<file path="src/rtl/serial_adder_pkg.sv">
// serial_adder_pkg: shared types and constants for the bit-serial adder.
//   state_t       - controller FSM encoding (IDLE / RUN / DONE)
//   WIDTH_DEFAULT - default operand/result width
package serial_adder_pkg;

    localparam int unsigned WIDTH_DEFAULT = 8;

    typedef enum logic [1:0] {
        IDLE,
        RUN,
        DONE
    } state_t;

endpackage

</file>
<file path="src/rtl/serial_adder_ctrl_if.sv">
// serial_adder_ctrl_if: request/result bundle of the bit-serial adder.
//   start, sub, a, b, carry_in         - request side (driven by master)
//   busy, done, sum, carry_out, overflow - status/result side (driven by slave)
interface serial_adder_ctrl_if
    import serial_adder_pkg::*;
#(
    parameter int unsigned WIDTH = WIDTH_DEFAULT
);

    logic             start;
    logic             sub;
    logic [WIDTH-1:0] a;
    logic [WIDTH-1:0] b;
    logic             carry_in;
    logic             busy;
    logic             done;
    logic [WIDTH-1:0] sum;
    logic             carry_out;
    logic             overflow;

    modport master (
        output start, sub, a, b, carry_in,
        input  busy, done, sum, carry_out, overflow
    );

    modport slave (
        input  start, sub, a, b, carry_in,
        output busy, done, sum, carry_out, overflow
    );

endinterface

</file>
<file path="src/rtl/serial_adder_ctrl_fa_bit_cell.sv">
// fa_bit_cell: combinational 1-bit full adder.
//   a, b, cin - addend bits and carry in
//   s, cout   - sum bit and carry out
module fa_bit_cell (
    input  logic a,
    input  logic b,
    input  logic cin,
    output logic s,
    output logic cout
);

    assign s    = a ^ b ^ cin;
    assign cout = (a & b) | (cin & (a ^ b));

endmodule

</file>
<file path="src/rtl/serial_adder_ctrl.sv">
// serial_adder_ctrl: bit-serial add/subtract, LSB first, one bit per clock
// through a single full-adder cell.
//   clk   - clock, rising edge
//   rst_n - synchronous active-low reset
//   bus   - slave side of serial_adder_ctrl_if (start/sub/a/b/carry_in in,
//           busy/done/sum/carry_out/overflow out)
module serial_adder_ctrl
    import serial_adder_pkg::*;
#(
    parameter int unsigned WIDTH = WIDTH_DEFAULT
) (
    input  logic                clk,
    input  logic                rst_n,
    serial_adder_ctrl_if.slave  bus
);

    localparam int unsigned    CW   = (WIDTH > 1) ? $clog2(WIDTH) : 1;
    localparam logic [CW-1:0]  LAST = CW'(WIDTH - 1);

    state_t           state;
    state_t           state_next;
    logic [WIDTH-1:0] a_sr;
    logic [WIDTH-1:0] b_sr;
    logic [WIDTH-1:0] res_next;
    logic [WIDTH-1:0] sum_q;
    logic [CW-1:0]    cnt;
    logic             carry_q;
    logic             cout_q;
    logic             ovf_q;
    logic             fa_s;
    logic             fa_cout;
    logic             last_bit;
    logic             accept;

    fa_bit_cell u_fa (
        .a    (a_sr[0]),
        .b    (b_sr[0]),
        .cin  (carry_q),
        .s    (fa_s),
        .cout (fa_cout)
    );

    assign last_bit = (cnt == LAST);
    assign accept   = (state == IDLE) && bus.start;

    always_ff @(posedge clk) begin
        if (!rst_n) begin
            state <= IDLE;
        end else begin
            state <= state_next;
        end
    end

    always_comb begin
        state_next = state;
        case (state)
            IDLE:    if (bus.start) state_next = RUN;
            RUN:     if (last_bit)  state_next = DONE;
            DONE:    state_next = IDLE;
            default: state_next = IDLE;
        endcase
    end

    // Only the WIDTH-1 bits already produced need storage; the final bit is
    // merged combinationally so the complete result can be latched on the
    // same edge that leaves RUN.
    if (WIDTH == 1) begin : g_res_w1
        assign res_next = fa_s;
    end else begin : g_res_wn
        logic [WIDTH-2:0] res_hi;

        always_ff @(posedge clk) begin
            if (!rst_n || accept) begin
                res_hi <= '0;
            end else if (state == RUN) begin
                res_hi <= res_next[WIDTH-1:1];
            end
        end

        assign res_next = {fa_s, res_hi};
    end

    always_ff @(posedge clk) begin
        if (!rst_n) begin
            a_sr    <= '0;
            b_sr    <= '0;
            cnt     <= '0;
            carry_q <= 1'b0;
            sum_q   <= '0;
            cout_q  <= 1'b0;
            ovf_q   <= 1'b0;
        end else if (accept) begin
            a_sr    <= bus.a;
            // Subtraction as a + ~b + 1: invert b and force the carry seed.
            b_sr    <= bus.sub ? ~bus.b : bus.b;
            carry_q <= bus.sub ? 1'b1 : bus.carry_in;
            cnt     <= '0;
        end else if (state == RUN) begin
            a_sr    <= a_sr >> 1;
            b_sr    <= b_sr >> 1;
            carry_q <= fa_cout;
            if (last_bit) begin
                sum_q  <= res_next;
                cout_q <= fa_cout;
                // carry_q is the carry into the MSB on the final bit.
                ovf_q  <= carry_q ^ fa_cout;
            end else begin
                cnt <= cnt + CW'(1);
            end
        end
    end

    assign bus.busy      = (state == RUN);
    assign bus.done      = (state == DONE);
    assign bus.sum       = sum_q;
    assign bus.carry_out = cout_q;
    assign bus.overflow  = ovf_q;

endmodule

</file>
<file path="src/flat_wrapper.sv">
// flat-port wrapper written by rule: the top's interface ports become plain ports
module serial_adder_ctrl_flat import serial_adder_pkg::*;
#(
    parameter int unsigned WIDTH = WIDTH_DEFAULT
)
  (clk, rst_n, bus_start, bus_sub, bus_a, bus_b, bus_carry_in, bus_busy, bus_done, bus_sum, bus_carry_out, bus_overflow);
  serial_adder_ctrl_if #(.WIDTH(WIDTH)) bus_i ();
  input  logic clk;
  input  logic rst_n;
  input wire logic [$bits(bus_i.start)-1:0] bus_start;
  input wire logic [$bits(bus_i.sub)-1:0] bus_sub;
  input wire logic [$bits(bus_i.a)-1:0] bus_a;
  input wire logic [$bits(bus_i.b)-1:0] bus_b;
  input wire logic [$bits(bus_i.carry_in)-1:0] bus_carry_in;
  output wire logic [$bits(bus_i.busy)-1:0] bus_busy;
  output wire logic [$bits(bus_i.done)-1:0] bus_done;
  output wire logic [$bits(bus_i.sum)-1:0] bus_sum;
  output wire logic [$bits(bus_i.carry_out)-1:0] bus_carry_out;
  output wire logic [$bits(bus_i.overflow)-1:0] bus_overflow;
  assign bus_i.start = bus_start;
  assign bus_i.sub = bus_sub;
  assign bus_i.a = bus_a;
  assign bus_i.b = bus_b;
  assign bus_i.carry_in = bus_carry_in;
  assign bus_busy = bus_i.busy;
  assign bus_done = bus_i.done;
  assign bus_sum = bus_i.sum;
  assign bus_carry_out = bus_i.carry_out;
  assign bus_overflow = bus_i.overflow;
  serial_adder_ctrl #(.WIDTH(WIDTH)) u_core (.clk(clk), .rst_n(rst_n), .bus(bus_i));
endmodule
</file>
<file path="config.mk">
export PLATFORM = asap7
export DESIGN_NAME = serial_adder_ctrl_flat
export DESIGN_NICKNAME = d
export VERILOG_FILES = /design/src/rtl/serial_adder_pkg.sv /design/src/rtl/serial_adder_ctrl_if.sv /design/src/rtl/serial_adder_ctrl_fa_bit_cell.sv /design/src/rtl/serial_adder_ctrl.sv /design/src/flat_wrapper.sv
export SDC_FILE = /design/constraint.sdc
export NUM_CORES = 1
export LEC_CHECK = 0
export BUFFER_PORTS_ARGS = -buffer_cell BUFx2_ASAP7_75t_R
export CAP_MARGIN = 40
export CELL_PAD_IN_SITES_DETAIL_PLACEMENT = 0
export CELL_PAD_IN_SITES_GLOBAL_PLACEMENT = 1
export CORE_MARGIN = 1.5
export CORE_UTILIZATION = 46
export CORNER = WC
export CTS_BUF_LIST = BUFx2_ASAP7_75t_R BUFx4_ASAP7_75t_R BUFx8_ASAP7_75t_R
export DETAILED_ROUTE_END_ITERATION = 10
export HOLD_SLACK_MARGIN = 2.0
export PLACE_DENSITY_LB_ADDON = 0.3
export SYNTH_ARGS = -nofsm -noshare
export SYNTH_HDL_FRONTEND = slang
export SYNTH_SLANG_ARGS = --single-unit
</file>
<file path="constraint.sdc">
# times in ps, capacitances in fF
create_clock -name clk -period 430 [get_ports clk]
set_input_delay 86 -clock clk [delete_from_list [all_inputs] [get_ports clk]]
set_output_delay 86 -clock clk [all_outputs]
set_load 2 [all_outputs]
</file>
==> out/summary.json, run 1 <==
{
  "outcome": {"value": "completed"},
  "vias": {"value": 1957},
  "final_cycle_share": {"value": 96.0, "unit": "%"},
  "p_total": {"value": 163, "unit": "uW"},
  "die_width": {"value": 11.0, "unit": "um"},
  "critical_path.endpoint_type": {"value": "output pin"},
  "dpl_worst_slack": {"value": 10.8, "unit": "ps"},
  "final_max_slew_viol_count": {"value": 0},
  "async_flop_share": {"value": 0, "unit": "%"},
  "worstHoldStart": {"value": "rst_n"},
  "synth.net_count": {"value": 268},
  "ctsHtreeMaxLevel": {"value": 2},
  "post-route-worst-setup-slack": {"value": 17.0, "unit": "ps"},
  "first_iter_violations": {"value": 97},
  "clock_tree_root_buffer_cell": {"value": "BUFx2_ASAP7_75t_R"},
  "dpl_cell_area": {"value": 31.2, "unit": "um^2"},
  "min_path_type": {"value": "in2reg"},
  "post_synthesis_compound_gate_area_fraction": {"value": 27.2, "unit": "%"},
  "final_nets": {"value": 275},
  "synth_simple_gate_area_share": {"value": 11.5, "unit": "%"},
  "io-pin-count": {"value": 33},
  "power.share.combinational": {"value": 16.6, "unit": "%"},
  "sequential_element_share_of_the_synthesized_area": {"value": 38.3, "unit": "%"},
  "synthesis.area_per_instance": {"value": 0.121, "unit": "um^2"},
  "reg2reg_depth": {"value": 5},
  "maximum_number_of_pins_on_one_net_before_global_route_repair": {"value": 23},
  "drt_drc_violations_left": {"value": 0},
  "min_period": {"value": 413, "unit": "ps"},
  "synth_most_common_cell": {"value": "INVx1_ASAP7_75t_R"},
  "report.final.setup_viol": {"value": 0},
  "diodes": {"value": 0},
  "hold_fix_buffer_count_after_cts": {"value": 0},
  "fin_worst_skew": {"value": 10.0, "unit": "ps"},
  "avgViaCountPerCell": {"value": 6.27},
  "power.internal": {"value": 121, "unit": "uW"},
  "wl": {"value": 496, "unit": "um"},
  "tightest_slew": {"value": 132, "unit": "ps"},
  "worstReg2RegStart": {"value": "u_core.state[1]"},
  "dp_hpwl": {"value": 359, "unit": "um"},
  "numClockSinks": {"value": 39},
  "power.share.switching": {"value": 25.6, "unit": "%"},
  "die_y_extent": {"value": 11.0, "unit": "um"},
  "drt_pass_1_iters": {"value": 4},
  "gp_congestion": {"value": 0.515},
  "path_class": {"value": "reg2out"},
  "timing.max_slew.rel_slack": {"value": 58.8, "unit": "%"},
  "power.share.clock": {"value": 27.4, "unit": "%"},
  "achievable-frequency": {"value": 2420, "unit": "MHz"},
  "full_die_area": {"value": 122, "unit": "um^2"},
  "post_synth_fa_ha_maj_area_fraction": {"value": 0.687, "unit": "%"},
  "synth_comb_area_leader": {"value": "compound AO/OA/AOI/OAI gates"},
  "finalInstanceArea": {"value": 32.0, "unit": "um^2"},
  "ir_worst_vdd": {"value": 0.00167, "unit": "V"},
  "unrepaired_setup_endpoints_after_global_routing": {"value": "true"},
  "synth.cell_area": {"value": 29.7, "unit": "um^2"},
  "port-buffer-count": {"value": 32},
  "synth-xor-area-share": {"value": 4.86, "unit": "%"},
  "clock_path_buffers": {"value": 2},
  "grt_pass1_vias": {"value": 1853},
  "drive_above_1_share": {"value": 41.3, "unit": "%"},
  "clock_tree_from_tritoncts": {"value": "done"},
  "synth-seq-cells": {"value": 39},
  "num_rows": {"value": 29},
  "arrival": {"value": 327, "unit": "ps"},
  "synth.lib_cells_used.distinct": {"value": 23},
  "cp_launch_type": {"value": "register"},
  "initial_utilization": {"value": 47.5, "unit": "%"},
  "rr_endpoint": {"value": "u_core.g_res_wn.res_hi[6]"},
  "coreArea": {"value": 62.6, "unit": "um^2"},
  "min_to": {"value": "u_core.a_sr[7]"},
  "clk-insertion-delay-late": {"value": 80, "unit": "ps"},
  "postRouteAntennaNets": {"value": 0},
  "global_route.usage.total": {"value": 5.18, "unit": "%"},
  "share_seq_of_total_power": {"value": 56.1, "unit": "%"},
  "cts_inserted_buffers": {"value": 5},
  "static-leakage-power": {"value": 0.410, "unit": "uW"},
  "worst_ep_required_time": {"value": 344, "unit": "ps"},
  "cap_viol_max_count": {"value": 0},
  "postSynthCellCount": {"value": 246},
  "worst-path-max-fanout": {"value": 11},
  "synthDominantAreaCellType": {"value": "DFFHQNx1_ASAP7_75t_R"},
  "switchingPower": {"value": 41.7, "unit": "uW"},
  "yosys_warnings": {"value": 1},
  "post_synth_main_area_contributors": {"value": "DFFHQNx1_ASAP7_75t_R, OA211x2_ASAP7_75t_R, BUFx2_ASAP7_75t_R"},
  "global_route_wire_length_before_repair": {"value": 843, "unit": "um"},
  "worstHoldPathCells": {"value": 2},
  "netlist.area_leader.share": {"value": 38.3, "unit": "%"},
  "grt_remaining_overflow": {"value": 0},
  "syn_to_final_growth": {"value": 7.75, "unit": "%"},
  "report.final.hold_viol_count": {"value": 0},
  "timing.reg2reg.setup_slack": {"value": 17, "unit": "ps"},
  "power_per_cell_area": {"value": 5090, "unit": "mW/mm^2"},
  "synth.top_cells.by_count": {"value": "INVx1_ASAP7_75t_R, DFFHQNx1_ASAP7_75t_R, BUFx2_ASAP7_75t_R"},
  "clk_transition_reported_paths": {"value": 57, "unit": "ps"},
  "ys.flop_type": {"value": "DFFHQNx1_ASAP7_75t_R"},
  "routed_wire_length_per_instance": {"value": 1.59, "unit": "um"}
}
## worst max-delay path by stage
stage	startpoint	to	slack, ps	cells after the start
CTS	u_core.state[0]	u_core.g_res_wn.res_hi[6]	4	3
global route	u_core.state[1]	bus_done	-1	3
floorplan	u_core.state[1]	bus_done	76	4
detailed placement	u_core.state[0]	u_core.cnt[1]	11	3
finish	u_core.state[1]	bus_done	17	3
global placement	u_core.state[0]	u_core.cnt[1]	16	3
## layout by cell type, fill, tap and decap left out, types with 4 or more instances in the layout
master and instances:
AND2x2_ASAP7_75t_R 16, AO21x1_ASAP7_75t_R 20, AO32x1_ASAP7_75t_R 15, BUFx2_ASAP7_75t_R 43, DFFHQNx1_ASAP7_75t_R 38, INVx1_ASAP7_75t_R 42, NOR2x1_ASAP7_75t_R 4, OA211x2_ASAP7_75t_R 21
OA21x2_ASAP7_75t_R 5, OAI21x1_ASAP7_75t_R 11, OR3x1_ASAP7_75t_R 7, XOR2x2_ASAP7_75t_R 9
## metrics by stage
| stage | utilization (%) | hold slack [ps] | instances | TNS [ps] |
|---|---|---|---|---|
| floorplan | - | 101 | 246 | 0 |
| global placement | 49.9 | 112 | 303 | 0 |
| detailed placement | 49.9 | 112 | 303 | 0 |
| CTS | 50.9 | 42.2 | 311 | 0 |
| global route | 51.2 | 39.5 | 312 | -2.24 |
| finish | 51.2 | 45.8 | 312 | 0 |
## registers in the layout (all words and copies together), names as in the netlist
name,count
u_core.b_sr,8
u_core.carry_q,1
u_core.bus.carry_out,1
u_core.bus.overflow,1
u_core.a_sr,8
u_core.cnt,3
u_core.g_res_wn.res_hi,7
u_core.state,2
u_core.bus.sum,8
## power groups by stage
stage	logic [uW]	registers, uW	clock network (uW)
3_3_place_gp	26.8	95.0	0
5_1_grt	28.7	91.7	48.0
2_1_floorplan	24.6	94.7	0
6_report	27.0	91.4	44.6
3_5_place_dp	26.9	95.0	0
4_1_cts	27.0	91.4	45.4
## final cells by class
type / instances / area (um^2)
Clock buffer: 6 / 0.539
Clock inverter: 2 / 0.131
Fill cell: 335 / 30.5
Inverter: 43 / 1.90
Multi-Input combinational cell: 122 / 13.2
Sequential cell: 39 / 11.4
Tap cell: 58 / 1.69
Timing Repair Buffer: 42 / 3.18
## kinds of logic after synthesis
kind of cell               Yosys count
buffers and inverters               85
AOI/OAI and AO/OA                   74
DFF                                 39
and+or+nand+nor                     38
xor gates and xnor gates             9
adders and majority gates            1
## routing by layer
layer	global-route usage, %	wire length [um]
M2	11.4	197
M3	9.85	235
M4	2.58	45
M5	1.45	17
M6	0	0
M7	0	0
## worst max-delay path, stage by stage, from the launching register on
cell,delay (ps)
DFFHQNx1_ASAP7_75t_R,98
INVx1_ASAP7_75t_R,67
AND2x2_ASAP7_75t_R,51
BUFx2_ASAP7_75t_R,32
## what timing repair did
action,in CTS,in global routing
setup endpoints to repair,0,11
hold endpoints to repair,0,0
resized for setup,0,2
setup buffers,0,1
Power figures use the tool's default switching activity.
==> inputs of run 2 (changes only) <==
- CAP_MARGIN: 40 -> not set
- CORE_UTILIZATION: 46 -> 45
- CTS_BUF_LIST: BUFx2_ASAP7_75t_R BUFx4_ASAP7_75t_R BUFx8_ASAP7_75t_R -> BUFx4_ASAP7_75t_R BUFx8_ASAP7_75t_R BUFx16f_ASAP7_75t_R
==> out/summary.json, run 2 (same netlist as run 1, synthesis figures left out) <==
{
  "unrepaired_setup_endpoints_after_global_routing": {"value": "false"},
  "fin_worst_skew": {"value": 5.53, "unit": "ps"},
  "gp_congestion": {"value": 0.498},
  "report.final.hold_viol_count": {"value": 0},
  "grt_remaining_overflow": {"value": 0},
  "layout_commonest_cell": {"value": "INVx1_ASAP7_75t_R"},
  "worst-path-max-fanout": {"value": 11},
  "achievable-frequency": {"value": 2400, "unit": "MHz"},
  "worstHoldPathCells": {"value": 2},
  "routed_wire_length_per_instance": {"value": 1.59, "unit": "um"},
  "final_max_slew_viol_count": {"value": 0},
  "global_route.usage.total": {"value": 5.12, "unit": "%"},
  "final_cycle_share": {"value": 96.9, "unit": "%"},
  "dp_hpwl": {"value": 356, "unit": "um"},
  "clock_tree_from_tritoncts": {"value": "done"},
  "arrival": {"value": 331, "unit": "ps"},
  "clock_path_buffers": {"value": 2},
  "avgViaCountPerCell": {"value": 6.34},
  "cts_inserted_buffers": {"value": 5},
  "timing.max_slew.rel_slack": {"value": 58.2, "unit": "%"},
  "min_period": {"value": 417, "unit": "ps"},
  "clk_transition_reported_paths": {"value": 37, "unit": "ps"},
  "syn_to_final_growth": {"value": 9.37, "unit": "%"},
  "min_path_type": {"value": "in2reg"},
  "vias": {"value": 1971},
  "global_route_wire_length_before_repair": {"value": 824, "unit": "um"},
  "p_total": {"value": 188, "unit": "uW"},
  "port-buffer-count": {"value": 32},
  "postRouteAntennaNets": {"value": 0},
  "cap_viol_max_count": {"value": 0},
  "reg2reg_depth": {"value": 4},
  "rr_endpoint": {"value": "u_core.g_res_wn.res_hi[5]"},
  "coreArea": {"value": 63.4, "unit": "um^2"},
  "first_iter_violations": {"value": 34},
  "dpl_cell_area": {"value": 31.1, "unit": "um^2"},
  "power_per_cell_area": {"value": 5780, "unit": "mW/mm^2"},
  "drt_pass_1_iters": {"value": 3},
  "wl": {"value": 496, "unit": "um"},
  "initial_utilization": {"value": 46.9, "unit": "%"},
  "hold_fix_buffer_count_after_cts": {"value": 0},
  "ir_worst_vdd": {"value": 0.00165, "unit": "V"},
  "critical_path.endpoint_type": {"value": "output pin"},
  "final_nets": {"value": 274},
  "clk-insertion-delay-late": {"value": 81, "unit": "ps"},
  "drive_above_1_share": {"value": 41.9, "unit": "%"},
  "cp_launch_type": {"value": "register"},
  "numClockSinks": {"value": 39},
  "num_rows": {"value": 29},
  "tightest_slew": {"value": 134, "unit": "ps"},
  "diodes": {"value": 0},
  "whs": {"value": 55.3, "unit": "ps"},
  "worstHoldStart": {"value": "rst_n"},
  "outcome": {"value": "completed"},
  "maximum_number_of_pins_on_one_net_before_global_route_repair": {"value": 21},
  "report.final.setup_viol": {"value": 0},
  "io-pin-count": {"value": 33},
  "clock_tree_root_buffer_cell": {"value": "BUFx4_ASAP7_75t_R"},
  "worst_ep_required_time": {"value": 344, "unit": "ps"},
  "drt_drc_violations_left": {"value": 0},
  "die_y_extent": {"value": 11.1, "unit": "um"},
  "ctsHtreeMaxLevel": {"value": 2},
  "path_class": {"value": "reg2out"},
  "worstReg2RegStart": {"value": "u_core.state[0]"},
  "static-leakage-power": {"value": 0.421, "unit": "uW"},
  "most_used_cells_in_the_layout_excluding_fill_and_tap_cells": {"value": "INVx1_ASAP7_75t_R, BUFx2_ASAP7_75t_R, DFFHQNx1_ASAP7_75t_R"},
  "die_width": {"value": 11.1, "unit": "um"},
  "grt_pass1_vias": {"value": 1847},
  "finalInstanceArea": {"value": 32.5, "unit": "um^2"},
  "layout.filler_cells": {"value": 345},
  "min_to": {"value": "u_core.a_sr[0]"},
  "setup_tns": {"value": 0, "unit": "ps"},
  "full_die_area": {"value": 124, "unit": "um^2"},
  "timing.reg2reg.setup_slack": {"value": 41, "unit": "ps"}
}
[run 2: changes by cell type in the layout (fill, tap and decap cells not counted), sizes merged]
cell and change:
INV -2, BUF +1
[run 2: critical path, stage by stage, from the launching register on]
cell	delay (ps)
DFFHQNx2_ASAP7_75t_R	126
INVx2_ASAP7_75t_R	50
AND2x2_ASAP7_75t_R	43
BUFx2_ASAP7_75t_R	31
[run 2: how the worst max path moves through the flow]
stage / startpoint / to / slack [ps] / cells after the start
floorplan: u_core.state[1] / bus_done / 76 / 4
global placement: bus_start / u_core.cnt[1] / 28 / 4
detailed placement: bus_start / u_core.cnt[1] / 25 / 4
CTS: u_core.state[1] / bus_busy / -0.3 / 3
global route: u_core.state[1] / bus_done / 1 / 3
finish: u_core.state[1] / bus_done / 13 / 3
[run 2: final cells by class]
type,count,area [um^2],area share [%]
Timing Repair Buffer,41,3.08,9.46
Clock buffer,8,1.18,3.63
Inverter,43,1.91,5.87
Tap cell,58,1.69,5.20
Sequential cell,39,11.4,35.0
Multi-Input combinational cell,122,13.3,40.8
[run 2: per-stage QoR]
step	setup WS, ps	instances	util (%)
6_report	13.2	311	51.3
5_1_grt	1.32	311	51.3
4_1_cts	-0.334	311	51.1
3_5_place_dp	24.6	302	49.1
3_3_place_gp	27.7	302	49.1
2_1_floorplan	76.4	246	-
[run 2: timing repair]
item	in CTS	in global routing
setup endpoints to repair	2	11
setup buffers	1	0
gates resized for setup	1	3
[run 2: power breakdown]
part           internal (uW)  switching, uW  leakage, uW  total, uW
Clock                   40.8           28.1       0.0219       69.0
Combinational           14.8           12.4        0.295       27.5
Sequential              89.7           1.51        0.104       91.3
[run 2: metal layers]
metal | share of wire [%] | routed length (um) | GRT usage [%]
M2 | 40 | 197 | 10.9
M3 | 47 | 231 | 9.51
M4 | 8.9 | 44 | 2.14
M5 | 4.4 | 22 | 2.52
M6 | 0 | 0 | 0
M7 | 0 | 0 | 0
==> inputs of run 3 (changes only) <==
- clock period: 430 -> 451 ps (I/O delays scaled with it)
==> out/summary.json, run 3 (same netlist as run 1, synthesis figures left out) <==
{
  "numClockSinks": {"value": 39},
  "global_route.usage.total": {"value": 5.08, "unit": "%"},
  "die_y_extent": {"value": 11.1, "unit": "um"},
  "dp_hpwl": {"value": 361, "unit": "um"},
  "stdcell_count": {"value": 310},
  "multi_input_area": {"value": 13.2, "unit": "um^2"},
  "clock_tree_root_buffer_cell": {"value": "BUFx4_ASAP7_75t_R"},
  "critical_path.endpoint_type": {"value": "output pin"},
  "rr_endpoint": {"value": "u_core.g_res_wn.res_hi[5]"},
  "drive_above_1_share": {"value": 40.5, "unit": "%"},
  "worstHoldPathCells": {"value": 2},
  "cts_inserted_buffers": {"value": 5},
  "grt_pass1_vias": {"value": 1873},
  "drt_drc_violations_left": {"value": 0},
  "setup_tns": {"value": 0, "unit": "ps"},
  "timing.max_slew.rel_slack": {"value": 54.4, "unit": "%"},
  "initial_utilization": {"value": 46.9, "unit": "%"},
  "vias": {"value": 1954},
  "arrival": {"value": 330, "unit": "ps"},
  "layout_commonest_cell": {"value": "INVx1_ASAP7_75t_R"},
  "worst_ep_required_time": {"value": 361, "unit": "ps"},
  "wl": {"value": 501, "unit": "um"},
  "path_class": {"value": "reg2out"},
  "cpLargestDelayFamily": {"value": "flip-flops"},
  "unrepaired_setup_endpoints_after_global_routing": {"value": "false"},
  "min_to": {"value": "u_core.a_sr[7]"},
  "wl_m2": {"value": 198, "unit": "um"},
  "dp.cells": {"value": 302},
  "whs": {"value": 63.1, "unit": "ps"},
  "static-leakage-power": {"value": 0.406, "unit": "uW"},
  "dr_wl_m4": {"value": 42, "unit": "um"},
  "postRouteAntennaNets": {"value": 0},
  "layout.filler_cells": {"value": 366},
  "clk-insertion-delay-late": {"value": 79, "unit": "ps"},
  "crit_path_cell_trace": {"value": "INVx2 -> NAND2x2 -> INVx1 -> BUFx2"},
  "min_period": {"value": 420, "unit": "ps"},
  "report.final.hold_viol_count": {"value": 0},
  "drt_pass_1_iters": {"value": 4},
  "worstHoldStart": {"value": "rst_n"},
  "final_nets": {"value": 275},
  "worst_path_largest_cell_delay": {"value": 120, "unit": "ps"},
  "grt_remaining_overflow": {"value": 0},
  "die_width": {"value": 11.1, "unit": "um"},
  "final_max_slew_viol_count": {"value": 0},
  "ir_worst_vdd": {"value": 0.00122, "unit": "V"},
  "min_path_type": {"value": "in2reg"},
  "cp.buffers_inverters": {"value": 3},
  "outcome": {"value": "completed"},
  "ctsHtreeMaxLevel": {"value": 2},
  "full_die_area": {"value": 124, "unit": "um^2"},
  "timing.reg2reg.setup_slack": {"value": 39, "unit": "ps"},
  "final_cycle_share": {"value": 93.2, "unit": "%"},
  "avgViaCountPerCell": {"value": 6.30},
  "reg2reg_depth": {"value": 4},
  "clock_path_buffers": {"value": 2},
  "num_rows": {"value": 29},
  "coreArea": {"value": 63.4, "unit": "um^2"},
  "diodes": {"value": 0},
  "slowest_stage": {"value": "DFFHQNx1_ASAP7_75t_R"},
  "routed_wire_length_per_instance": {"value": 1.62, "unit": "um"},
  "fin_worst_skew": {"value": 4.22, "unit": "ps"},
  "worst-path-max-fanout": {"value": 8},
  "clk_transition_reported_paths": {"value": 33, "unit": "ps"},
  "cp_launch_type": {"value": "register"},
  "maximum_number_of_pins_on_one_net_before_global_route_repair": {"value": 28},
  "worstReg2RegStart": {"value": "u_core.state[1]"},
  "achievable-frequency": {"value": 2380, "unit": "MHz"},
  "power_per_cell_area": {"value": 4880, "unit": "mW/mm^2"},
  "clock_tree_from_tritoncts": {"value": "done"},
  "global_route_wire_length_before_repair": {"value": 817, "unit": "um"},
  "gp_congestion": {"value": 0.511},
  "most_used_cells_in_the_layout_excluding_fill_and_tap_cells": {"value": "INVx1_ASAP7_75t_R, BUFx2_ASAP7_75t_R, DFFHQNx1_ASAP7_75t_R"},
  "seq_area": {"value": 11.4, "unit": "um^2"},
  "report.final.setup_viol": {"value": 0},
  "detailroute.wirelength.m3": {"value": 243, "unit": "um"},
  "first_iter_violations": {"value": 75},
  "syn_to_final_growth": {"value": 7.16, "unit": "%"},
  "io-pin-count": {"value": 33},
  "cap_viol_max_count": {"value": 0},
  "port-buffer-count": {"value": 32},
  "tightest_slew": {"value": 146, "unit": "ps"}
}
==> run 3: cell count changes in the layout (fill, tap and decap cells not counted), sizes merged <==
| cell | delta |
|---|---|
| BUF | -1 |
==> run 3: through the flow <==
stage                     utilization, %  cell area [um^2]  worst slack (ps)  power (uW)
after global placement              48.9              31.0              50.8         116
after detailed placement            48.9              31.0              50.1         116
after floorplan                        -              29.7              93.2         114
after global routing                50.2              31.9              12.5         160
after CTS                           50.1              31.8              11.1         157
final                               50.2              31.9              30.6         156
==> run 3: layout make-up <==
type,instances,area share [%]
Clock buffer,6,1.92
Inverter,43,5.95
Tap cell,58,5.31
Timing Repair Buffer,42,9.66
Sequential cell,39,35.7
Multi-Input combinational cell,122,41.5
==> run 3: report_power, final <==
group          leakage, uW  total, uW  switching (uW)  internal (uW)
clock              0.00990       42.6            23.8           18.8
sequential           0.103       87.5            1.71           85.7
combinational        0.293       25.5            11.5           13.8
==> run 3: how the worst max path moves through the flow <==
stage                     cells after the start             from            end  slack (ps)
after CTS                                     4  u_core.state[0]       bus_busy          11
after global routing                          4  u_core.state[0]       bus_busy          13
final                                         4  u_core.state[0]       bus_busy          31
after global placement                        4        bus_start  u_core.cnt[1]          51
after detailed placement                      4        bus_start  u_core.cnt[1]          50
after floorplan                               4  u_core.state[1]       bus_done          93
==> run 3: routing by layer <==
metal	vias to the layer above	global-route usage, %	part of all wire (%)
M7	-	0	0
M6	0	0	0
M5	0	1.61	3.4
M4	20	2.56	8.4
M3	79	10.2	49
M2	1045	10.4	40
M1	810	-	-
==> run 3: timing repair <==
action,CTS,global route
cloned,0,0
gates resized for setup,0,1
hold buffers,0,0
setup endpoints to repair,2,1
setup buffers,2,0
